--- config.mk ---
export PLATFORM = asap7
export DESIGN_NAME = dmem_arbiter
export DESIGN_NICKNAME = d
export VERILOG_FILES = /design/src/rtl/dmem_arbiter.sv
export SDC_FILE = /design/constraint.sdc
export NUM_CORES = 1
export LEC_CHECK = 0
export ABC_AREA = 1
export BUFFER_PORTS_ARGS = -buffer_cell BUFx2_ASAP7_75t_R
export CAP_MARGIN = 20
export CELL_PAD_IN_SITES_DETAIL_PLACEMENT = 0
export CELL_PAD_IN_SITES_GLOBAL_PLACEMENT = 1
export CORE_MARGIN = 0.5
export CORE_UTILIZATION = 26
export CORNER = TC
export DETAILED_ROUTE_END_ITERATION = 10
export GPL_TIMING_DRIVEN = 0
export PLACE_DENSITY = 0.88
export SETUP_SLACK_MARGIN = 2.0
export SYNTH_ARGS = -nofsm -noshare
export SYNTH_HDL_FRONTEND = slang
export SYNTH_SLANG_ARGS = --single-unit
--- constraint.sdc ---
# times in ps, capacitances in fF
create_clock -name clock -period 250 [get_ports clock]
set_input_delay 37.5 -clock clock [delete_from_list [all_inputs] [get_ports clock]]
set_output_delay 37.5 -clock clock [all_outputs]
set_load 0.5 [all_outputs]
--- src/rtl/dmem_arbiter.sv ---
// Two-port arbiter for the single data memory port: the pipeline (port 0) has fixed priority,
// the loader/debug master (port 1) is guaranteed a grant after MAX_WAIT denied cycles.
module dmem_arbiter #(
    parameter int WIDTH    = 32,
    parameter int RD_LAT   = 1,
    parameter int MAX_WAIT = 4
) (
    input  logic             clock,
    input  logic             reset_n,
    input  logic             req0,
    input  logic             we0,
    input  logic [WIDTH-1:0] addr0,
    input  logic [WIDTH-1:0] wdata0,
    output logic             gnt0,
    output logic             stall0,
    output logic             rvalid0,
    output logic [WIDTH-1:0] rdata0,
    input  logic             req1,
    input  logic             we1,
    input  logic [WIDTH-1:0] addr1,
    input  logic [WIDTH-1:0] wdata1,
    output logic             gnt1,
    output logic             rvalid1,
    output logic [WIDTH-1:0] rdata1,
    output logic [WIDTH-1:0] mem_data,
    output logic [WIDTH-1:0] mem_rdaddress,
    output logic             mem_rden,
    output logic [WIDTH-1:0] mem_wraddress,
    output logic             mem_wren,
    input  logic [WIDTH-1:0] mem_q
);

    localparam int CW = $clog2(MAX_WAIT + 1);

    logic [CW-1:0]     waitCnt_q, waitCnt_d;
    logic [RD_LAT-1:0] vld_q, vld_d;
    logic [RD_LAT-1:0] port_q, port_d;
    logic              pri1;

    // Grants and memory drive; everything is forced quiet while reset is asserted.
    always_comb begin
        pri1          = (waitCnt_q >= CW'(MAX_WAIT));
        gnt0          = 1'b0;
        gnt1          = 1'b0;
        stall0        = 1'b0;
        mem_data      = '0;
        mem_rdaddress = '0;
        mem_wraddress = '0;
        mem_rden      = 1'b0;
        mem_wren      = 1'b0;
        if (reset_n) begin
            gnt1   = req1 && (!req0 || pri1);
            gnt0   = req0 && !(req1 && pri1);
            stall0 = req0 && !gnt0;
        end
        if (gnt0) begin
            mem_rdaddress = addr0;
            mem_wraddress = addr0;
            mem_data      = wdata0;
            mem_rden      = !we0;
            mem_wren      = we0;
        end else if (gnt1) begin
            mem_rdaddress = addr1;
            mem_wraddress = addr1;
            mem_data      = wdata1;
            mem_rden      = !we1;
            mem_wren      = we1;
        end
    end

    // Starvation counter and read-return tracking pipe (only reads are pushed as valid).
    always_comb begin
        waitCnt_d = '0;
        if (req1 && !gnt1) begin
            waitCnt_d = (waitCnt_q < CW'(MAX_WAIT)) ? waitCnt_q + CW'(1) : waitCnt_q;
        end
        vld_d     = vld_q;
        port_d    = port_q;
        vld_d[0]  = mem_rden;
        port_d[0] = gnt1;
        for (int i = 1; i < RD_LAT; i++) begin
            vld_d[i]  = vld_q[i-1];
            port_d[i] = port_q[i-1];
        end
    end

    always_ff @(posedge clock) begin
        if (!reset_n) begin
            waitCnt_q <= '0;
            vld_q     <= '0;
            port_q    <= '0;
        end else begin
            waitCnt_q <= waitCnt_d;
            vld_q     <= vld_d;
            port_q    <= port_d;
        end
    end

    assign rvalid0 = vld_q[RD_LAT-1] && !port_q[RD_LAT-1];
    assign rvalid1 = vld_q[RD_LAT-1] &&  port_q[RD_LAT-1];
    assign rdata0  = mem_q;
    assign rdata1  = mem_q;

endmodule

=== Word-level counts from Yosys, hierarchy flattened ===
Cells that the tools add are included.

* Bits in registers: 5
* Bits of input ports: 166
* Word-level logic and storage cells: 33

* $add $sub $neg: 1
* Order comparisons: 2
* Muxes and demuxes: 11
* Reductions and logical operators: 16

{| class="wikitable"
|+ Operator list
! kind !! number
|-
| 2-to-1 mux 32 bit || 4
|-
| logical AND 1 bit || 7
|-
| logical NOT 1 bit || 7
|-
| 2-to-1 mux 1 bit || 7
|-
| adder 3 x 1 -> 3 bit (second input constant) || 1
|-
| greater-or-equal comparator 3 bit (second input constant) || 1
|-
| less-than comparator 3 bit (second input constant) || 1
|-
| AND reduction 2 bit || 1
|-
| logical OR 1 bit || 1
|}

=== Logic depth before layout (Yosys ltp) ===
Gate-level depths: netlist of the first run.

* Depth after elaboration: 7
* Depth in mapped cells: 6

=== Least setup slack after synthesis of the first run ===
No wires, ideal clock.

* Kind: register to output
* Start point: register waitCnt_q[2]
* End point: output mem_wraddress[10]
* Arrival: 205.5 ps
* Required time: 212.5 ps
* Slack: 7.0 ps
* Cell stages (with the launch flop): 7
* Cell sequence: DFFHQNx1 INVx2 NAND2x2 BUFx2 NAND3x1 NAND2x1 BUFx2

* Longest elaborated chain between the ends: 6
* Elaborated cells on any way between the ends: 10
* Those cells by class: 1 x order compare; 4 x mux; 5 x reduce/logical

{| class="wikitable"
|+ Ends and longest elaborated chain
! what !! line !! text
|-
| from (decl) || 35 || <nowiki>logic [CW-1:0] waitCnt_q, waitCnt_d;</nowiki>
|-
| from (signal assigned) || 93 || <nowiki>waitCnt_q <= waitCnt_d;</nowiki>
|-
| greater-or-equal comparator 3 bit (*) || 42 || <nowiki>pri1 = (waitCnt_q >= CW'(MAX_WAIT));</nowiki>
|-
| logical OR 1 bit or logical AND 1 bit (tied branches) || 52, 53 ||
|-
| logical AND 1 bit or logical NOT 1 bit (tied branches) || 52, 53 ||
|-
| 2-to-1 mux 1 bit or logical AND 1 bit (tied branches) || 51, 53 ||
|-
| 2-to-1 mux 32 bit or 2-to-1 mux 1 bit (tied branches) || -- ||
|-
| 2-to-1 mux 32 bit (*) || -- ||
|-
| to (decl) || 28 || <nowiki>output logic [WIDTH-1:0] mem_wraddress,</nowiki>
|}

Every way passes the cells marked *; elsewhere a longest branch is shown, timed or not.

=== Worst setup path after layout of the first run ===
* Start point: register waitCnt_q[2]
* End point: output mem_wraddress[31]

* Longest elaborated chain between the ends: 6
* Elaborated cells on any way between the ends: 10
* Those cells by class: 1 x order compare; 4 x mux; 5 x reduce/logical

{| class="wikitable"
|+ Ends and longest elaborated chain
! what !! line !! text
|-
| greater-or-equal comparator 3 bit (*) || 42 ||
|-
| logical OR 1 bit or logical AND 1 bit (tied branches) || 52, 53 ||
|-
| logical AND 1 bit or logical NOT 1 bit (tied branches) || 52, 53 ||
|-
| 2-to-1 mux 1 bit or logical AND 1 bit (tied branches) || 51, 53 ||
|-
| 2-to-1 mux 32 bit or 2-to-1 mux 1 bit (tied branches) || 62, 51 ||
|-
| 2-to-1 mux 32 bit (*) || 56 || <nowiki>if (gnt0) begin</nowiki>
|}

Marks and branches as above.

==> results.toml, run 1 <==
[status]
status = "finished, violations left"
violations = "setup timing"

[cts]
ctsHoldBuffers = 0
path_clk_slew_ps = 11
cts.sinks = 5
clk_latency_ps = 45
cts_buffer_depth = 2
cts-htree-levels = 1
root_buffer = "BUFx4"
cts_tree = "done"
cts_buffers = 3

[grt]
grt_pass1_wl_um = 1770
overflow = 0
grt_max_degree = 11
grtUsageTotal_pct = 7.30
first_global_vias = 4100

[routing]
drt_iter0_drc = 36
drc = 0
ant_nets = 0
num_vias = 4129
vias_per_cell = 5.44
firstDrtPassIters = 3
wl_um = 1190
wl_per_cell_um = 1.57

[setup_path]
crit_path_start_kind = "flop"
crit_required_ps = 213
path_class = "flop to output port"
critPathArrivalTime_ps = 256
crit_path_end_kind = "output port"
path_max_fanout = 8

[yosys]
yosys.area.top_type_share_pct = 52.2
ys.flop_type = "DFFHQNx1"
syn_inst = 355
synthesis.nets = 521
ys_top_cells_by_area = "NAND3x1 52%, BUFx2 19%, NAND2x1 15%, BUFx6f 3.6%, DFFHQNx1 3.6%"
ys.warnings.count = 1
syn_avg_cell_area_sq_um = 0.115
yosysUniqueCellTypes = 16
synth_top_cell_by_area = "NAND3x1"
syn_area_sq_um = 40.8
synthTopCellsByCount = "133 x NAND3x1, 107 x BUFx2, 70 x NAND2x1, 10 x BUFx6f, 7 x INVx1"
ys_ff_latch = 5
yosysSeqAreaShare_pct = 3.57
synth_most_common_cell = "NAND3x1"
async_reset_ff_share_pct = 0

[floorplan]
io_pins = 333
start_util_pct = 26.4
rows = 46
core_sq_um = 155
dieArea_sq_um = 183
die_w_um = 13.5
die_h_um = 13.5

[timing]
tightest_slew_ps = 84.9
setup_ws_ps = -44.0
period_needed_ps = 294
skew_ps = 0.748
max_freq_mhz = 3400
finalCritPeriodShare_pct = 118
hold_viol = 0
rsz0062_at_grt = "true"
slew_headroom_pct = 73.5
worst_hold_slack_ps = 34.6
finalMaxSlewViolations = 0
setup_viol = 100

[place]
place_ws_ps = -31.6
dpl.hpwl_um = 1040
placedCellCount = 747
numPortBuffers = 300
gp_congestion = 0.565

[cells_and_area]
fill_cells = 817
diodes = 0
multi_input_area_sq_um = 29.9
final-seq-area_sq_um = 1.47
drive_gt1_share_pct = 68.1
area_growth_pct = 72.6
layout.nets = 834
fin_util_pct = 45.5
layoutNonFillerInstCount = 759

[power_and_ir_drop]
leakage_nw = 67.2
ir_drop_mv = 0.936
finalPower_mw = 0.274
powerDensity_nw_per_um2 = 3890

[run]
maxCapViolations = 0

[worst_hold_path]
min-delay-path-class = "primary input to flop"
==> cells by family after synthesis <==
group | after synthesis | share of synthesized area (%)
simple gates | 215 | 70.1
buf+inv | 134 | 26.1
flops | 5 | 3.57
compound gates | 1 | 0.286
==> state kept, by name, indices dropped and copies added (netlist names) <==
| name | cells |
|---|---|
| waitCnt_q | 3 |
| port_q | 1 |
| vld_q | 1 |
==> what timing repair did <==
| item | CTS | global route |
|---|---|---|
| pin swaps | 3 | 2 |
| setup buffers | 5 | 3 |
| resized for setup | 95 | 38 |
| endpoints found under the setup margin | 100 | 100 |
| hold endpoints to repair | 0 | 0 |
==> worst paths after layout <==
kind                                                start                         to  slack [ps]  depth (start not counted)
worst min-delay path                                  we1           vld_q$_SDFF_PN0_          35                          4
worst max register to register  waitCnt_q[2]$_SDFFE_PN0N_           vld_q$_SDFF_PN0_          53                          6
worst min register to register  waitCnt_q[0]$_SDFFE_PN0N_  waitCnt_q[0]$_SDFFE_PN0N_          70                          2
worst max-delay path            waitCnt_q[2]$_SDFFE_PN0N_          mem_wraddress[31]         -44                          7
==> metal layers <==
layer	up-vias	GRT usage (%)	wire (um)
M3	379	13.1	474
M4	154	4.53	213
M2	1913	14.8	388
M5	2	3.50	118
M6	0	0	0
M7	-	0	0
M1	1681	-	-
==> cell type report <==
type | instances | share of cell area (%)
plain buffers | 126 | 17.1
multi-input cells | 216 | 42.4
well taps | 92 | 3.81
flip-flops and latches | 5 | 2.09
repair buffers | 308 | 33.5
clock buffers | 4 | 0.538
inverters | 8 | 0.538
==> stage by stage <==
step | TNS [ps] | instance area, sq um
floorplan | 0 | 40.8
global placement | -1353 | 65.4
detailed placement | -1361 | 65.4
CTS | -3319 | 68.9
global route | -4227 | 70.5
finish | -3364 | 70.5
==> layout by cell type, fill, tap and decap left out, drive strengths merged <==
master / Yosys / routed
NAND3: 133 / 133
AND2: 3 / 3
BUF: 126 / 438
AND3: 1 / 1
NOR2: 6 / 6
DFFHQN: 5 / 5
INV: 8 / 8
OAI21: 1 / 1
NAND2: 72 / 72
==> worst max-delay path, cell delays in order (launching register included) <==
cell and delay (ps):
DFFHQNx2 71, INVx3 16, NAND2x2 17, BUFx6f 29, NAND3x1 23, NAND2x1 16, BUFx3 21, BUFx3 16
==> power by group <==
part	leakage, nW	internal (mW)	total, mW	switching (mW)
clock network	0.426	0.0252	0.0346	0.00937
logic	65.6	0.126	0.214	0.0883
registers	1.16	0.0247	0.0253	0.000659
total	67.2	0.176	0.274	0.0984
Note: power is estimated with default switching activity, not from simulation.
==> run 2, diff against run 1 <==
--- a/config.mk
+++ b/config.mk
@@ -16,6 +16,7 @@
 export DETAILED_ROUTE_END_ITERATION = 10
 export GPL_TIMING_DRIVEN = 0
 export PLACE_DENSITY = 0.88
+export REMOVE_ABC_BUFFERS = 1
 export SETUP_SLACK_MARGIN = 2.0
 export SYNTH_ARGS = -nofsm -noshare
 export SYNTH_HDL_FRONTEND = slang
==> run 2 against run 1 <==
Against the previous run:
- flip-flop and latch count unchanged
- sequential power about the same
- largest power group unchanged
- wire length increased by 27%
- the run still ends with setup timing unresolved
- clock power about the same
- maximum frequency decreased by 1.5%
- hold slack got worse by 1.5 ps
- largest cell class is now multi-input combinational cells
==> results.toml, run 2 (synthesized netlist as in run 1, its figures left out) <==
[timing]
max_freq_mhz = 3350
finalCritPeriodShare_pct = 119
hold_viol = 0
setup_viol = 100
tightest_slew_ps = 65.9
worst_hold_slack_ps = 33.0
period_needed_ps = 299
finalMaxSlewViolations = 0
rsz0062_at_grt = "true"
slew_headroom_pct = 79.4
skew_ps = 0.602
setup_ws_ps = -48.5

[cts]
cts_tree = "done"
clk_latency_ps = 44
path_clk_slew_ps = 11
cts_buffer_depth = 2
cts_buffers = 3
cts.sinks = 5
root_buffer = "BUFx4"
cts-htree-levels = 1

[place]
placedInstanceArea_sq_um = 54.3
numPortBuffers = 236
dpl.hpwl_um = 1170
gp_congestion = 0.599
place_ws_ps = -85.7

[cells_and_area]
diodes = 0
largest_reg_flops = 3
reg_top3 = "waitCnt_q x3, port_q x1, vld_q x1"
layout_commonest_cell = "BUFx2"
layout.nets = 672
regMostFlops = "waitCnt_q"
area_growth_pct = 60.2
fin_util_pct = 42.2
drive_gt1_share_pct = 64.0
finish.instance_area_sq_um = 65.4
final_cell_mix = "179 x BUFx2, 94 x NAND3x1, 69 x NAND2x1"

[setup_path]
r2r_start = "waitCnt_q[2]$_SDFFE_PN0N_"
crit_path_end_kind = "output port"
crit_start = "waitCnt_q[2]$_SDFFE_PN0N_"
path_max_fanout = 8
critPathArrivalTime_ps = 261
crit_path_max_incr_delay_ps = 71
worstPathCellList = "INVx3 > NAND2x2 > BUFx6f > BUFx16f > NAND3x1 > NAND2x1 > BUFx2"
crit_path_start_kind = "flop"
crit_required_ps = 213
path_class = "flop to output port"
crit_path_top_delay_cell = "DFFHQNx2"

[status]
status = "finished, violations left"
violations = "setup timing"

[routing]
num_vias = 3744
ant_nets = 0
firstDrtPassIters = 4
drt_iter0_drc = 97
vias_per_cell = 6.27
wl_um = 1510
wl_per_cell_um = 2.53
drc = 0

[power_and_ir_drop]
leakage_nw = 64.6
powerDensity_nw_per_um2 = 3870
ir_drop_mv = 1.23

[worst_hold_path]
hold_start = "we1"
min-delay-path-class = "primary input to flop"

[floorplan]
core_sq_um = 155
die_w_um = 13.5
die_h_um = 13.5
rows = 46
dieArea_sq_um = 183
start_util_pct = 26.4
io_pins = 333

[grt]
grt_max_degree = 21
first_global_vias = 3946
grt_pass1_wl_um = 2090
grtUsageTotal_pct = 9.29
overflow = 0

[run]
maxCapViolations = 0
run 2: repair_timing:
| item | in CTS | in global routing |
|---|---|---|
| setup buffers | 13 | 1 |
| hold buffers | 0 | 0 |
| pin swaps | 18 | 22 |
| endpoints found under the hold margin | 0 | 0 |
| cloned | 9 | 2 |
| resized for setup | 85 | 48 |
| setup endpoints to repair | 100 | 100 |
run 2: worst max-delay path, delay by kind of cell, from the launching register on:
family / cells / cell delay [ps]
buffers and inverters: 4 / 85
DFF: 1 / 71
and+or+nand+nor: 3 / 50
run 2: layout make-up:
type	instances	area, sq um
Fill cell	653	89.5
Tap cell	92	2.68
Timing Repair Buffer	272	26.4
Sequential cell	5	1.47
Clock buffer	4	0.379
Multi-Input combinational cell	216	34.1
Inverter	8	0.379
run 2: per-stage QoR:
stage	instances	TNS, ps	total power, mW
2_1_floorplan	229	-11075	0.0898
3_3_place_gp	557	-17024	0.172
3_5_place_dp	569	-5104	0.183
4_1_cts	595	-3732	0.240
5_1_grt	597	-4788	0.263
6_report	597	-3942	0.253
run 2: metal layers:
| metal | up-vias | global-route usage [%] | part of all wire, % | routed length [um] |
|---|---|---|---|---|
| M7 | - | 0 | 0.066 | 1 |
| M6 | 12 | 4.29 | 4.2 | 64 |
| M4 | 218 | 7.91 | 19 | 285 |
| M5 | 51 | 3.94 | 9.5 | 143 |
| M3 | 364 | 15.5 | 39 | 582 |
| M1 | 1328 | - | - | - |
| M2 | 1771 | 16.4 | 29 | 434 |
run 2: final timing paths:
kind,end,slack (ps),cells after the start
worst min-delay path,vld_q$_SDFF_PN0_,33,4
worst max-delay path,mem_rdaddress[17],-49,7
worst max register to register,vld_q$_SDFF_PN0_,51,6
worst min register to register,waitCnt_q[0]$_SDFFE_PN0N_,71,2
run 2: where the power goes:
| part | switching, mW | leakage (nW) | internal, mW |
|---|---|---|---|
| clock network | 0.00937 | 0.426 | 0.0252 |
| registers | 0.000650 | 1.16 | 0.0247 |
| logic | 0.0904 | 63.0 | 0.103 |
| total | 0.100 | 64.6 | 0.153 |
==> run 3, diff against run 2 <==
--- a/config.mk
+++ b/config.mk
@@ -13,6 +13,7 @@
 export CORE_MARGIN = 0.5
 export CORE_UTILIZATION = 26
 export CORNER = TC
+export CTS_BUF_LIST = BUFx8_ASAP7_75t_R BUFx16f_ASAP7_75t_R
 export DETAILED_ROUTE_END_ITERATION = 10
 export GPL_TIMING_DRIVEN = 0
 export PLACE_DENSITY = 0.88
==> constraint.sdc (replaced) <==
# times in ps, capacitances in fF
create_clock -name clock -period 290 [get_ports clock]
set_input_delay 43.5 -clock clock [delete_from_list [all_inputs] [get_ports clock]]
set_output_delay 43.5 -clock clock [all_outputs]
set_load 0.5 [all_outputs]
==> run 3 against run 2 <==
Against the previous run:
- the run still ends with setup timing unresolved
- flip-flop and latch count is the same
- clock-buffer cell count shrank 1
- worst setup slack gained 29 ps
- clock skew shrank 0.17 ps
- power shrank 15%
- final area shrank 6.0%
- global-route usage shrank 0.54 points
- non-clock buffer count shrank 10
- cell count shrank 1.7%
==> results.toml, run 3 (synthesized netlist as in run 1, its figures left out) <==
[status]
status = "finished, violations left"
violations = "setup timing"

[cells_and_area]
layout.nets = 662
finish.instance_area_sq_um = 61.5
fill_cells = 667
area_growth_pct = 50.5
largest_reg_flops = 3
regMostFlops = "waitCnt_q"
final_cell_mix = "196 x BUFx2, 106 x NAND3x1, 69 x NAND2x1"
fin_util_pct = 39.7
layout_commonest_cell = "BUFx2"
diodes = 0
drive_gt1_share_pct = 60.6
reg_top3 = "waitCnt_q x3, port_q x1, vld_q x1"

[floorplan]
dieArea_sq_um = 183
die_h_um = 13.5
rows = 46
start_util_pct = 26.4
die_w_um = 13.5
io_pins = 333
core_sq_um = 155

[timing]
worst_hold_slack_ps = 43.5
finalCritPeriodShare_pct = 107
period_needed_ps = 310
rsz0062_at_grt = "true"
slew_headroom_pct = 63.6
max_freq_mhz = 3230
setup_viol = 79
fin_setup_tns_ps = -733
skew_ps = 0.437
setup_ws_ps = -19.7
finalMaxSlewViolations = 0
hold_viol = 0
tightest_slew_ps = 116

[grt]
first_global_vias = 3886
grtUsageTotal_pct = 8.75
overflow = 0
grt_pass1_wl_um = 1990
grt_max_degree = 40

[place]
dpl.hpwl_um = 1170
gp_congestion = 0.599
numPortBuffers = 236
placedInstanceArea_sq_um = 54.3

[routing]
ant_nets = 0
vias_per_cell = 6.20
num_vias = 3642
wl_per_cell_um = 2.43
drc = 0
drt_iter0_drc = 71
firstDrtPassIters = 4
wl_um = 1420

[setup_path]
path_class = "flop to output port"
crit_required_ps = 247
crit_path_end_kind = "output port"
path_max_fanout = 39
crit_path_start_kind = "flop"
critPathArrivalTime_ps = 266

[power_and_ir_drop]
ir_drop_mv = 1.67
powerDensity_nw_per_um2 = 3520
leakage_nw = 59.6

[cts]
cts_buffers = 3
path_clk_slew_ps = 9
cts-htree-levels = 1
cts_buffer_depth = 2
cts.sinks = 5
clk_latency_ps = 41
root_buffer = "BUFx8"
cts_tree = "done"
ctsHoldBuffers = 0

[worst_hold_path]
min-delay-path-class = "primary input to flop"

[run]
maxCapViolations = 0
run 3: worst paths after layout:
| check | from | to | slack, ps | depth (start not counted) |
|---|---|---|---|---|
| max | waitCnt_q[2]$_SDFFE_PN0N_ | mem_wraddress[14] | -20 | 5 |
| min | we1 | vld_q$_SDFF_PN0_ | 44 | 4 |
| max reg2reg | waitCnt_q[2]$_SDFFE_PN0N_ | vld_q$_SDFF_PN0_ | 89 | 6 |
| min reg2reg | waitCnt_q[0]$_SDFFE_PN0N_ | waitCnt_q[0]$_SDFFE_PN0N_ | 70 | 2 |
run 3: layer usage:
| metal | GRT usage, % | up-vias | wire length (um) |
|---|---|---|---|
| M1 | - | 1324 | - |
| M2 | 15.3 | 1687 | 403 |
| M3 | 14.1 | 353 | 537 |
| M4 | 7.96 | 223 | 279 |
| M5 | 3.94 | 45 | 139 |
| M6 | 4.29 | 10 | 62 |
| M7 | 0 | - | 0 |
run 3: cell type report:
cell class | instances | area (sq um) | share of cell area (%)
tap | 92 | 2.68 | 4.36
inverter | 8 | 0.379 | 0.617
timing repair buffer | 262 | 23.9 | 38.8
clock inverter | 1 | 0.0437 | 0.0712
multi-input combinational | 216 | 32.5 | 52.9
sequential | 5 | 1.47 | 2.40
clock buffer | 3 | 0.525 | 0.854
run 3: stage by stage:
step / cells / total power, mW / setup WS (ps)
floorplan: 229 / 0.0774 / -84.7
global placement: 557 / 0.149 / -145
detailed placement: 569 / 0.158 / -51.7
CTS: 586 / 0.209 / -3.23
global route: 587 / 0.224 / -17.6
finish: 587 / 0.216 / -19.7
run 3: where the power goes:
part	internal [mW]	total, mW	switching (mW)
logic	0.0781	0.150	0.0714
registers	0.0213	0.0219	0.000547
clock network	0.0354	0.0447	0.00928
total	0.135	0.216	0.0813
run 3: what timing repair did:
action / CTS / global route
pin swaps: 2 / 5
endpoints found under the hold margin: 0 / 0
gates cloned: 4 / 0
resized for setup: 44 / 44
setup buffers: 10 / 2
endpoints found under the setup margin: 100 / 97
run 3: worst max-delay path: stages, from the launching register on:
cell	delay, ps
DFFHQNx2	67
NAND2x2	17
BUFx16f	27
NAND3x1	44
NAND2x1	17
BUFx3	20
